`src/rtl/ad9911_pkg.sv`:
```
// AD9911 register map, frame sizing and writer state encoding.
// Shared by the SPI writer and anything that builds register writes.
package ad9911_pkg;

  localparam logic [7:0] ADDR_CSR   = 8'h00;
  localparam logic [7:0] ADDR_FR1   = 8'h01;
  localparam logic [7:0] ADDR_FR2   = 8'h02;
  localparam logic [7:0] ADDR_CFR   = 8'h03;
  localparam logic [7:0] ADDR_CTW0  = 8'h04;
  localparam logic [7:0] ADDR_CPOW0 = 8'h05;
  localparam logic [7:0] ADDR_ACR   = 8'h06;
  localparam logic [7:0] ADDR_LSRR  = 8'h07;
  localparam logic [7:0] ADDR_RDW   = 8'h08;
  localparam logic [7:0] ADDR_FDW   = 8'h09;
  localparam logic [7:0] ADDR_CTW1  = 8'h0A;
  localparam logic [7:0] ADDR_MAX   = 8'h18;

  typedef enum logic [2:0] {
    S_IDLE,
    S_SHIFT,
    S_CSHOLD,
    S_IOUPD,
    S_REJECT
  } state_t;

  function automatic logic [2:0] byte_count(
    input logic [7:0] a
  );
    case (a)
      ADDR_CSR:                     return 3'd1;
      ADDR_FR2, ADDR_CPOW0,
      ADDR_LSRR:                    return 3'd2;
      ADDR_FR1, ADDR_CFR,
      ADDR_ACR:                     return 3'd3;
      default:                      return 3'd4;
    endcase
  endfunction

  function automatic logic [5:0] frame_bits(
    input logic [7:0] a
  );
    return {byte_count(a) + 3'd1, 3'b000};
  endfunction

  // Instruction byte plus payload, left-aligned so bit 39 goes out first.
  function automatic logic [39:0] frame_word(
    input logic [7:0]  a,
    input logic [31:0] d
  );
    logic [31:0] p;
    case (byte_count(a))
      3'd1:    p = {d[7:0], 24'h0};
      3'd2:    p = {d[15:0], 16'h0};
      3'd3:    p = {d[23:0], 8'h0};
      default: p = d;
    endcase
    return {3'b000, a[4:0], p};
  endfunction

endpackage

```
`src/rtl/ad9911_spi_writer.sv`:
```
// Serial register writer for the AD9911 DDS: instruction + payload
// shifted MSB first, followed by an IO_UPDATE strobe.
module ad9911_spi_writer
  import ad9911_pkg::*;
#(
  parameter int IOUPD_CYCLES = 4
) (
  input  logic        CLOCK_10M,
  input  logic        RESET_N,
  input  logic        TR,
  input  logic [7:0]  ADDR,
  input  logic [31:0] DATA,
  input  logic        MRSET,
  output logic        BUSY,
  output logic        SCLK,
  output logic        SDIO,
  output logic        CS_N,
  output logic        IO_UPDATE,
  output logic        MASTER_RESET
);

  localparam logic [3:0] LP_IOU_LAST = 4'(IOUPD_CYCLES - 1);

  state_t      r_state;
  state_t      w_nxt;
  logic        r_tr;
  logic [39:0] r_sh;
  logic        r_ph;
  logic [5:0]  r_bits;
  logic [3:0]  r_cnt;
  logic        r_busy;
  logic        r_csn;
  logic        r_ioupd;
  logic        r_mrst;
  logic        w_acc;
  logic        w_valid;

  assign w_acc   = TR & ~r_tr & ~MRSET & (r_state == S_IDLE);
  assign w_valid = (ADDR <= ADDR_MAX);

  always_ff @(posedge CLOCK_10M or negedge RESET_N) begin
    if (!RESET_N) begin
      r_state <= S_IDLE;
    end else begin
      r_state <= w_nxt;
    end
  end

  always_comb begin
    w_nxt = r_state;
    case (r_state)
      S_IDLE: begin
        if (w_acc) begin
          w_nxt = w_valid ? S_SHIFT : S_REJECT;
        end
      end
      S_SHIFT: begin
        if (r_ph && r_bits == 6'd1) begin
          w_nxt = S_CSHOLD;
        end
      end
      S_CSHOLD: w_nxt = S_IOUPD;
      S_IOUPD: begin
        if (r_cnt == LP_IOU_LAST) begin
          w_nxt = S_IDLE;
        end
      end
      S_REJECT: begin
        if (r_cnt == 4'd1) begin
          w_nxt = S_IDLE;
        end
      end
      default: w_nxt = S_IDLE;
    endcase
    if (MRSET) begin
      w_nxt = S_IDLE;
    end
  end

  // Pin outputs are registered from the next state so they never glitch.
  always_ff @(posedge CLOCK_10M or negedge RESET_N) begin
    if (!RESET_N) begin
      r_tr    <= 1'b1;
      r_sh    <= '0;
      r_ph    <= 1'b0;
      r_bits  <= '0;
      r_cnt   <= '0;
      r_busy  <= 1'b0;
      r_csn   <= 1'b1;
      r_ioupd <= 1'b0;
      r_mrst  <= 1'b1;
    end else begin
      r_tr    <= TR;
      r_mrst  <= MRSET;
      r_busy  <= (w_nxt != S_IDLE);
      r_csn   <= !(w_nxt == S_SHIFT || w_nxt == S_CSHOLD);
      r_ioupd <= (w_nxt == S_IOUPD);
      r_cnt   <= (w_nxt != r_state) ? 4'd0 : r_cnt + 4'd1;
      if (w_nxt != S_SHIFT) begin
        r_sh   <= '0;
        r_ph   <= 1'b0;
        r_bits <= '0;
      end else if (r_state != S_SHIFT) begin
        r_sh   <= frame_word(ADDR, DATA);
        r_ph   <= 1'b0;
        r_bits <= frame_bits(ADDR);
      end else begin
        r_ph <= ~r_ph;
        if (r_ph) begin
          r_sh   <= {r_sh[38:0], 1'b0};
          r_bits <= r_bits - 6'd1;
        end
      end
    end
  end

  assign BUSY         = r_busy;
  assign SCLK         = r_ph;
  assign SDIO         = r_sh[39];
  assign CS_N         = r_csn;
  assign IO_UPDATE    = r_ioupd;
  assign MASTER_RESET = r_mrst;

endmodule

```
`config.mk`:
```
export PLATFORM = ihp-sg13g2
export DESIGN_NAME = ad9911_spi_writer
export DESIGN_NICKNAME = d
export VERILOG_FILES = /design/src/rtl/ad9911_pkg.sv /design/src/rtl/ad9911_spi_writer.sv
export SDC_FILE = /design/constraint.sdc
export NUM_CORES = 1
export LEC_CHECK = 0
export BUFFER_PORTS_ARGS = -buffer_cell sg13g2_buf_1
export CORE_MARGIN = 24
export CORE_UTILIZATION = 55
export DETAILED_ROUTE_END_ITERATION = 10
export HOLD_SLACK_MARGIN = 0.03
export PLACE_DENSITY_LB_ADDON = 0.15
export SETUP_SLACK_MARGIN = 0.4
export SKIP_CTS_REPAIR_TIMING = 1
export SYNTH_ARGS = -nofsm -noshare
export SYNTH_HDL_FRONTEND = slang
export SYNTH_SLANG_ARGS = --single-unit
```
`constraint.sdc`:
```
create_clock -name CLOCK_10M -period 1.8 [get_ports CLOCK_10M]
set_input_delay 0.36 -clock CLOCK_10M [delete_from_list [all_inputs] [get_ports CLOCK_10M]]
set_output_delay 0.36 -clock CLOCK_10M [all_outputs]
set_load 0.05 [all_outputs]
```
==> flow_metrics.tcl, run 1 <==
set metrics [dict create \
    status "complete, but fails checks" \
    violations "fanout limit" \
    clk_pin_slew_worst_paths_ps 30 \
    startpoint "r_bits[2]$_DFFE_PN0P_" \
    grt_setup_unrepaired "yes" \
    syn_nets 433 \
    nWellTaps 0 \
    fill_cells 554 \
    synth_cell_types 35 \
    vias 3309 \
    clk_path_buf_depth 2 \
    synth_top_area_share_pct 46.44 \
    synth-compound-area-share_pct 23.50 \
    routedWlPerCell_microns 26.33 \
    worst_pin_slew_ps 309.5 \
    routed_via_density 6.712 \
    synth_comb_area_leader "compound AO/OA/AOI/OAI gates" \
    worstPathArrival_ps 1540 \
    power.leakage_nw 264.6 \
    ios 50 \
    ys.flop_type "dfrbpq_1" \
    numPortBuffers 49 \
    post-route-min-period_ps 1318 \
    fin_skew_ps 15.72 \
    crit_chain "nor3_2 > nand4_1 > buf_1 > a22oi_1 > a21oi_2 > o21ai_1 > buf_2 > nor2_1" \
    synthSimpleGateAreaFrac_pct 18.86 \
    drv_fanout 1 \
    r2r_cells 8 \
    cp-start-kind "register" \
    min_path_type "in -> reg" \
    die_h_microns 154.4 \
    multi_input_area_sq_um 2907 \
    yosysWarnings 1 \
    cts_tree "built" \
    critPathSlowestCell "nand4_1" \
    synth_cells 389 \
    route.metal4.wl_microns 417 \
    achievable-frequency_ghz 0.7587 \
    first_pass_iters 4 \
    core.rowCount 27 \
    syn2layout_area_growth_pct 14.98 \
    synth_seq_area_share_pct 46.44 \
    reg2reg_slack_ps 480 \
    cts-root-buf "buf_4" \
    yosys-top-cells-area "dfrbpq_1 (46%), a22oi_1 (6.1%), a21oi_1 (5.5%), o21ai_1 (5.2%), a221oi_1 (4.9%)" \
    core_area_sq_um 10830 \
    start_util_pct 57.50 \
    hpwl_microns 10330 \
    grt_max_degree 17 \
    critical_path_class "reg -> reg" \
    post-synth-top-count-cell "dfrbpq_1" \
    critPathMaxStageDelay_ps 210 \
    layout-drive-gt1-share_pct 7.302 \
    p_per_area_nw_per_um2 439.4 \
    antenna_cells 0 \
    synthMuxAreaShare_pct 2.915 \
    finalSetupViolCount 0 \
    fp.dieW_microns 154.4 \
    die_area_sq_um 23840 \
    clock-sinks 59 \
    critPathCapture "r_cnt[3]$_DFF_PN0_" \
    worstPathRequired_ps 2020 \
    rr_endpoint "r_cnt[3]$_DFF_PN0_" \
    dpl_worst_slack_ps 247.2 \
    syn_avg_cell_area_sq_um 16.00 \
    yosysTopAreaCell "dfrbpq_1" \
    synth_area_sq_um 6225 \
    numCtsBuffers 17 \
    setup_tns_ps 0 \
    place_congestion 0.4814 \
    synthXorXnorAreaFrac_pct 1.399 \
    grt_first_pass_wirelength_microns 20890 \
    hold_viol_final 0 \
    finalWirelength_microns 12980 \
    grt_pass1_vias 3295 \
    dpl_cell_area_sq_um 6670 \
    worstPathMaxFanout 5 \
    wl_metal2_microns 6821 \
    reg2reg_from "r_bits[2]$_DFFE_PN0P_" \
    setup_ws_ps 481.9 \
    maxSlewViolCount 0 \
    ys_ff_latch 59 \
    end_kind "register" \
    drtIter0Drc 274 \
    seqCellArea_sq_um 2890 \
    ant_nets 0 \
    maxCapViolCount 0 \
    cts_max_level 4 \
    ir_drop_mv 4.530 \
    fin_crit_sh_pct 73.23 \
    grt_use_total_pct 7.732 \
    synth_common_cells "dfrbpq_1 (59), a21oi_1 (38), o21ai_1 (36), a22oi_1 (35), nor2_1 (35)" \
    route.detailed.drc 0 \
    grt_antenna_before_repair 0 \
    fin_nets 534 \
    insertion_delay_ps 340 \
    grt_overflow 0 \
    wl_metal3_microns 5726 \
    stdcell_area_sq_um 7158 \
    slew_headroom_pct 87.66 \
]
[how the worst min path moves through the flow]
stage	start	to	slack, ps	cells after the start
after floorplan	r_sh[15]$_DFFE_PN0P_	r_sh[15]$_DFFE_PN0P_	260	2
after global placement	r_sh[10]$_DFFE_PN0P_	r_sh[10]$_DFFE_PN0P_	280	2
after detailed placement	r_sh[10]$_DFFE_PN0P_	r_sh[10]$_DFFE_PN0P_	280	2
after CTS	TR	r_tr$_DFF_PN1_	150	2
after global routing	TR	r_tr$_DFF_PN1_	140	2
final	TR	r_tr$_DFF_PN1_	150	2
[placed cells by master (no fill, tap or decap), types with 4 or more instances in the layout]
cell type,n
buf_1,101
dfrbpq_1,59
a21oi_1,38
o21ai_1,36
nor2_1,35
a22oi_1,35
inv_1,22
nand2_1,21
a221oi_1,21
buf_8,17
nor3_1,15
nor2b_1,14
and2_1,10
mux2_1,10
nand3_1,6
or2_1,5
a21o_1,5
buf_2,5
nand2b_1,4
[kinds of logic (layout without fill, tap and decap cells)]
| logic type | Yosys count | in the layout |
|---|---|---|
| AO/OA/AOI/OAI | 138 | 138 |
| AND/OR/NAND/NOR | 131 | 131 |
| flip-flops | 59 | 59 |
| buffers and inverters | 45 | 149 |
| multiplexers | 10 | 10 |
| XOR/XNOR | 6 | 6 |
[layout make-up]
type,instances,area share (%)
Sequential cell,59,40.38
Clock inverter,5,0.3802
Clock buffer,17,5.475
Inverter,18,1.546
Timing Repair Buffer,109,11.61
Multi-Input combinational cell,285,40.61
[where the power goes]
part           total, mW  internal (mW)  switching (mW)
sequential          1.86           1.83          0.0271
combinational      0.226         0.0986           0.127
clock               1.06          0.678           0.382
[flip-flops by register name, indices dropped and copies added, names as in the netlist]
register	flops
CS_N	1
SCLK	1
r_sh	40
r_cnt	4
r_bits	6
BUSY	1
IO_UPDATE	1
r_tr	1
MASTER_RESET	1
r_state	3
[metrics by stage]
stage,instances,hold slack (ps),power (mW),utilization (%)
after floorplan,389,263.0,2.009,-
after CTS,486,151.9,3.157,65.48
final,493,150.6,3.145,66.11
after global routing,493,135.1,3.258,66.11
after global placement,464,279.8,2.095,61.61
after detailed placement,464,281.8,2.099,61.61
[critical path: cells and delay by family, from the launching register on]
family                 cells  cell delay (ps)
and+or+nand+nor            3              370
AOI/OAI and AO/OA          3              340
buffers and inverters      2              280
DFF                        1              200
[routing by layer]
metal / global-route usage [%] / share of wire (%)
Metal2: 19.49 / 53
Metal3: 12.19 / 44
Metal4: 0.07637 / 3.2
Metal5: 0 / 0.10
Note: power is estimated with default switching activity, not from simulation.
==> run 2, diff against run 1 <==
--- a/config.mk
+++ b/config.mk
@@ -7,7 +7,7 @@
 export LEC_CHECK = 0
 export BUFFER_PORTS_ARGS = -buffer_cell sg13g2_buf_1
 export CORE_MARGIN = 24
-export CORE_UTILIZATION = 55
+export CORE_UTILIZATION = 52
 export DETAILED_ROUTE_END_ITERATION = 10
 export HOLD_SLACK_MARGIN = 0.03
 export PLACE_DENSITY_LB_ADDON = 0.15
==> constraint.sdc (replaced) <==
create_clock -name CLOCK_10M -period 1.1 [get_ports CLOCK_10M]
set_input_delay 0.22 -clock CLOCK_10M [delete_from_list [all_inputs] [get_ports CLOCK_10M]]
set_output_delay 0.22 -clock CLOCK_10M [all_outputs]
set_load 0.05 [all_outputs]
==> flow_metrics.tcl, run 2 (synthesis results as in run 1) <==
set metrics [dict create \
    status "complete, but fails checks" \
    violations "fanout limit, setup timing" \
    drtIter0Drc 256 \
    core.rowCount 28 \
    numCtsBuffers 17 \
    routed_via_density 6.333 \
    grt_pass1_vias 3674 \
    critPathMaxStageDelay_ps 260 \
    p_per_area_nw_per_um2 621.8 \
    route.metal4.wl_microns 658 \
    largest_reg_flops 40 \
    setup_ws_ps -126.7 \
    critPathSlowestCell "a221oi_1" \
    route.detailed.drc 0 \
    numPortBuffers 49 \
    routedWlPerCell_microns 26.39 \
    die_area_sq_um 24780 \
    setup_tns_ps -3526 \
    layout-drive-gt1-share_pct 25.04 \
    grt_max_degree 17 \
    achievable-frequency_ghz 0.8152 \
    cts_tree "built" \
    reg2reg_slack_ps -130 \
    end_kind "register" \
    worstPathMaxFanout 4 \
    vias 3743 \
    dpl_worst_slack_ps -314.5 \
    grt_first_pass_wirelength_microns 22730 \
    p_total_mw 5.446 \
    ios 50 \
    wl_metal3_microns 6547 \
    drv_fanout 1 \
    maxCapViolCount 0 \
    slew_headroom_pct 88.89 \
    final_common_cell "buf_1" \
    finalSetupViolCount 46 \
    core_area_sq_um 11530 \
    hpwl_microns 11660 \
    fin_nets 622 \
    wl_metal2_microns 8372 \
    reg2reg_from "r_state[1]$_DFF_PN0_" \
    reg.largest.list "r_sh (40), r_bits (6), r_cnt (4)" \
    worstPathArrival_ps 1430 \
    die_h_microns 157.4 \
    finalWirelength_microns 15590 \
    maxSlewViolCount 0 \
    post-route-min-period_ps 1227 \
    cp-start-kind "register" \
    insertion_delay_ps 340 \
    cts-root-buf "buf_4" \
    top_register "r_sh" \
    start_util_pct 53.98 \
    first_pass_iters 4 \
    grt_setup_unrepaired "yes" \
    antenna_cells 0 \
    worstPathRequired_ps 1300 \
    grt_use_total_pct 8.187 \
    place_congestion 0.5624 \
    holdPathEnd "r_tr$_DFF_PN1_" \
    critical_path_class "reg -> reg" \
    rr_endpoint "r_bits[3]$_DFFE_PN0P_" \
    fp.dieW_microns 157.4 \
    ant_nets 0 \
    min_path_type "in -> reg" \
    hold_slack_ps 74.43 \
    r2r_cells 5 \
    grt_antenna_before_repair 0 \
    syn2layout_area_growth_pct 40.69 \
    fin_crit_sh_pct 111.5 \
    clock-sinks 59 \
    mostFrequentLayoutCells "buf_1 (139), dfrbpq_1 (52), buf_8 (37)" \
    fin_skew_ps 12.10 \
    ir_drop_mv 5.518 \
    hold_depth 3 \
    crit_chain "or2_2 > or4_1 > a221oi_1 > a21oi_1 > o21ai_1" \
    hp-start "TR" \
    grt_overflow 0 \
    hold_viol_final 0 \
    power.leakage_nw 245.5 \
    cts_max_level 4 \
    clk_pin_slew_worst_paths_ps 30 \
    worst_pin_slew_ps 278.6 \
    clk_path_buf_depth 2 \
    nWellTaps 0 \
    fin_util_pct 75.94 \
]
==> run 2: worst max-delay path: cells and delay by family, from the launching register on <==
kind | cells | cell delay (ps)
DFF | 1 | 190
AOI/OAI and AO/OA | 3 | 490
and+or+nand+nor | 2 | 420
==> run 2: final cells by class <==
class,count,area [sq um]
fill,501,2774
timing repair buffer,197,2141
multi-input combinational,285,3108
clock inverter,5,27.22
inverter,18,114.3
clock buffer,27,464.5
sequential,59,2903
==> run 2: routing by layer <==
| metal | GRT usage (%) | part of all wire, % |
|---|---|---|
| Metal5 | 0 | 0.10 |
| Metal2 | 21.00 | 54 |
| Metal3 | 12.70 | 42 |
| Metal4 | 0 | 4.2 |
==> run 2: worst max-delay path by stage <==
| stage | startpoint | to | cells past startpoint |
|---|---|---|---|
| floorplan | SCLK$_DFF_PN0_ | CS_N$_DFF_PN1_ | 8 |
| global placement | ADDR[6] | r_bits[3]$_DFFE_PN0P_ | 7 |
| detailed placement | ADDR[6] | r_sh[3]$_DFFE_PN0P_ | 8 |
| CTS | SCLK$_DFF_PN0_ | SCLK | 4 |
| global route | r_cnt[2]$_DFF_PN0_ | r_sh[10]$_DFFE_PN0P_ | 8 |
| finish | r_state[1]$_DFF_PN0_ | r_bits[3]$_DFFE_PN0P_ | 5 |
==> run 2: where the power goes <==
group	total, mW	internal, mW	switching [mW]
clock network	1.88	1.21	0.666
logic	0.543	0.251	0.291
registers	3.03	3.00	0.0249
total	5.45	4.46	0.983
==> run 2: through the flow <==
stage               instance area (sq um)  std cells
floorplan                            6439        389
global placement                     7508        533
detailed placement                   7523        535
CTS                                  8014        567
global route                         8758        591
finish                               8758        591
==> run 3, diff against run 2 <==
--- a/config.mk
+++ b/config.mk
@@ -10,7 +10,7 @@
 export CORE_UTILIZATION = 52
 export DETAILED_ROUTE_END_ITERATION = 10
 export HOLD_SLACK_MARGIN = 0.03
-export PLACE_DENSITY_LB_ADDON = 0.15
+export PLACE_DENSITY = 0.77
 export SETUP_SLACK_MARGIN = 0.4
 export SKIP_CTS_REPAIR_TIMING = 1
 export SYNTH_ARGS = -nofsm -noshare
==> flow_metrics.tcl, run 3 (synthesis results as in run 1) <==
set metrics [dict create \
    layout-drive-gt1-share_pct 23.09 \
    clk_path_buf_depth 2 \
    start_util_pct 53.98 \
    power.leakage_nw 261.2 \
    place_congestion 0.4741 \
    antenna_cells 0 \
    drtIter0Drc 352 \
    post-route-min-period_ps 1247 \
    fin_util_pct 73.57 \
    worst_pin_slew_ps 219.5 \
    core_area_sq_um 11530 \
    vias 3777 \
    top_register "r_sh" \
    p_total_mw 5.283 \
    nWellTaps 0 \
    ios 50 \
    critical_path_class "reg -> reg" \
    grt_max_degree 17 \
    die_h_microns 157.4 \
    drv_fanout 1 \
    grt_pass1_vias 3586 \
    wl_metal3_microns 6379 \
    ir_drop_mv 10.02 \
    reg.largest.list "r_sh (40), r_bits (6), r_cnt (4)" \
    finalWirelength_microns 16000 \
    mostFrequentLayoutCells "buf_1 (125), dfrbpq_1 (54), buf_8 (44)" \
    cp_top_family "simple AND/OR/NAND/NOR gates" \
    cts_max_level 4 \
    core.rowCount 28 \
    maxSlewViolCount 0 \
    crit_chain "or2_1 > nor2_2 > nand3_1 > buf_1 > a221oi_1 > buf_1 > o21ai_1 > o21ai_1" \
    grt_use_total_pct 8.443 \
    fin_skew_ps 3.446 \
    routed_via_density 6.557 \
    hpwl_microns 11960 \
    fill_cells 493 \
    die_area_sq_um 24780 \
    achievable-frequency_ghz 0.8022 \
    worstPathRequired_ps 1310 \
    grt_antenna_before_repair 0 \
    cp-start-kind "register" \
    min_path_type "in -> reg" \
    routedWlPerCell_microns 27.78 \
    critPathSlowestCell "dfrbpq_2" \
    cts-root-buf "buf_4" \
    p_per_area_nw_per_um2 622.7 \
    wl_metal2_microns 8568 \
    violations "fanout limit, setup timing" \
    finalSetupViolCount 53 \
    maxCapViolCount 0 \
    cts_tree "built" \
    first_pass_iters 5 \
    route.metal4.wl_microns 1050 \
    numCtsBuffers 17 \
    grt_setup_unrepaired "yes" \
    critPathMaxStageDelay_ps 190 \
    largest_reg_flops 40 \
    status "complete, but fails checks" \
    ant_nets 0 \
    fp.dieW_microns 157.4 \
    hold_viol_final 0 \
    crit_buf_inv 2 \
    grt_first_pass_wirelength_microns 23280 \
    end_kind "register" \
    final_common_cell "buf_1" \
    syn2layout_area_growth_pct 36.29 \
    worstPathMaxFanout 4 \
    clock-sinks 59 \
    slew_headroom_pct 91.25 \
    clk_pin_slew_worst_paths_ps 30 \
    numPortBuffers 49 \
    insertion_delay_ps 330 \
    fin_nets 617 \
    grt_overflow 0 \
    worstPathArrival_ps 1450 \
    setup_ws_ps -146.6 \
    fin_crit_sh_pct 113.3 \
    route.detailed.drc 0 \
]
## run 3: layer usage
| layer | global-route usage (%) | share of wire, % | vias up |
|---|---|---|---|
| Metal5 | 0 | 0 | - |
| Metal4 | 0.2240 | 6.6 | 0 |
| Metal3 | 12.31 | 40 | 188 |
| Metal2 | 22.45 | 54 | 1745 |
| Metal1 | - | - | 1844 |
## run 3: final cells by class
class,instances,area (sq um),area share (%)
multi-input cells,285,3050,35.95
flip-flops and latches,59,2899,34.17
repair buffers,192,2001,23.59
clock buffers,17,391.9,4.619
inverters,18,114.3,1.347
clock inverters,5,27.22,0.3208
## run 3: path summary, 6_finish.rpt
path,slack [ps],to,cells after the start,start
min reg2reg,290,r_sh[10]$_DFFE_PN0P_,2,r_sh[10]$_DFFE_PN0P_
max in group asynchronous,660,r_bits[1]$_DFFE_PN0P_,3,RESET_N
max reg2reg,-150,r_bits[3]$_DFFE_PN0P_,8,r_state[1]$_DFF_PN0_
min in group asynchronous,140,r_sh[29]$_DFFE_PN0P_,1,RESET_N
max,-150,r_bits[3]$_DFFE_PN0P_,8,r_state[1]$_DFF_PN0_
min,80,r_tr$_DFF_PN1_,3,TR
## run 3: power by group
group          total, mW  internal (mW)  switching (mW)
sequential          3.03           3.00          0.0258
clock               1.74           1.11           0.630
combinational      0.520          0.241           0.278
total               5.28           4.35           0.935
## run 3: metrics by stage
step                      cells  setup WS, ps  hold slack, ps  instance area (sq um)  TNS (ps)
after floorplan             389        -92.45           263.0                   6439     -1917
after global placement      536        -227.6           276.8                   7570     -8698
after detailed placement    536        -296.4           280.2                   7570    -10720
after CTS                   558        -235.1           64.00                   7989     -5401
after global routing        576        -207.4           67.34                   8484     -8098
final                       576        -146.6           77.31                   8484     -3982
## run 3: worst min-delay path, delay by kind of cell
family   cells  cell delay, ps
buf+inv      3             160
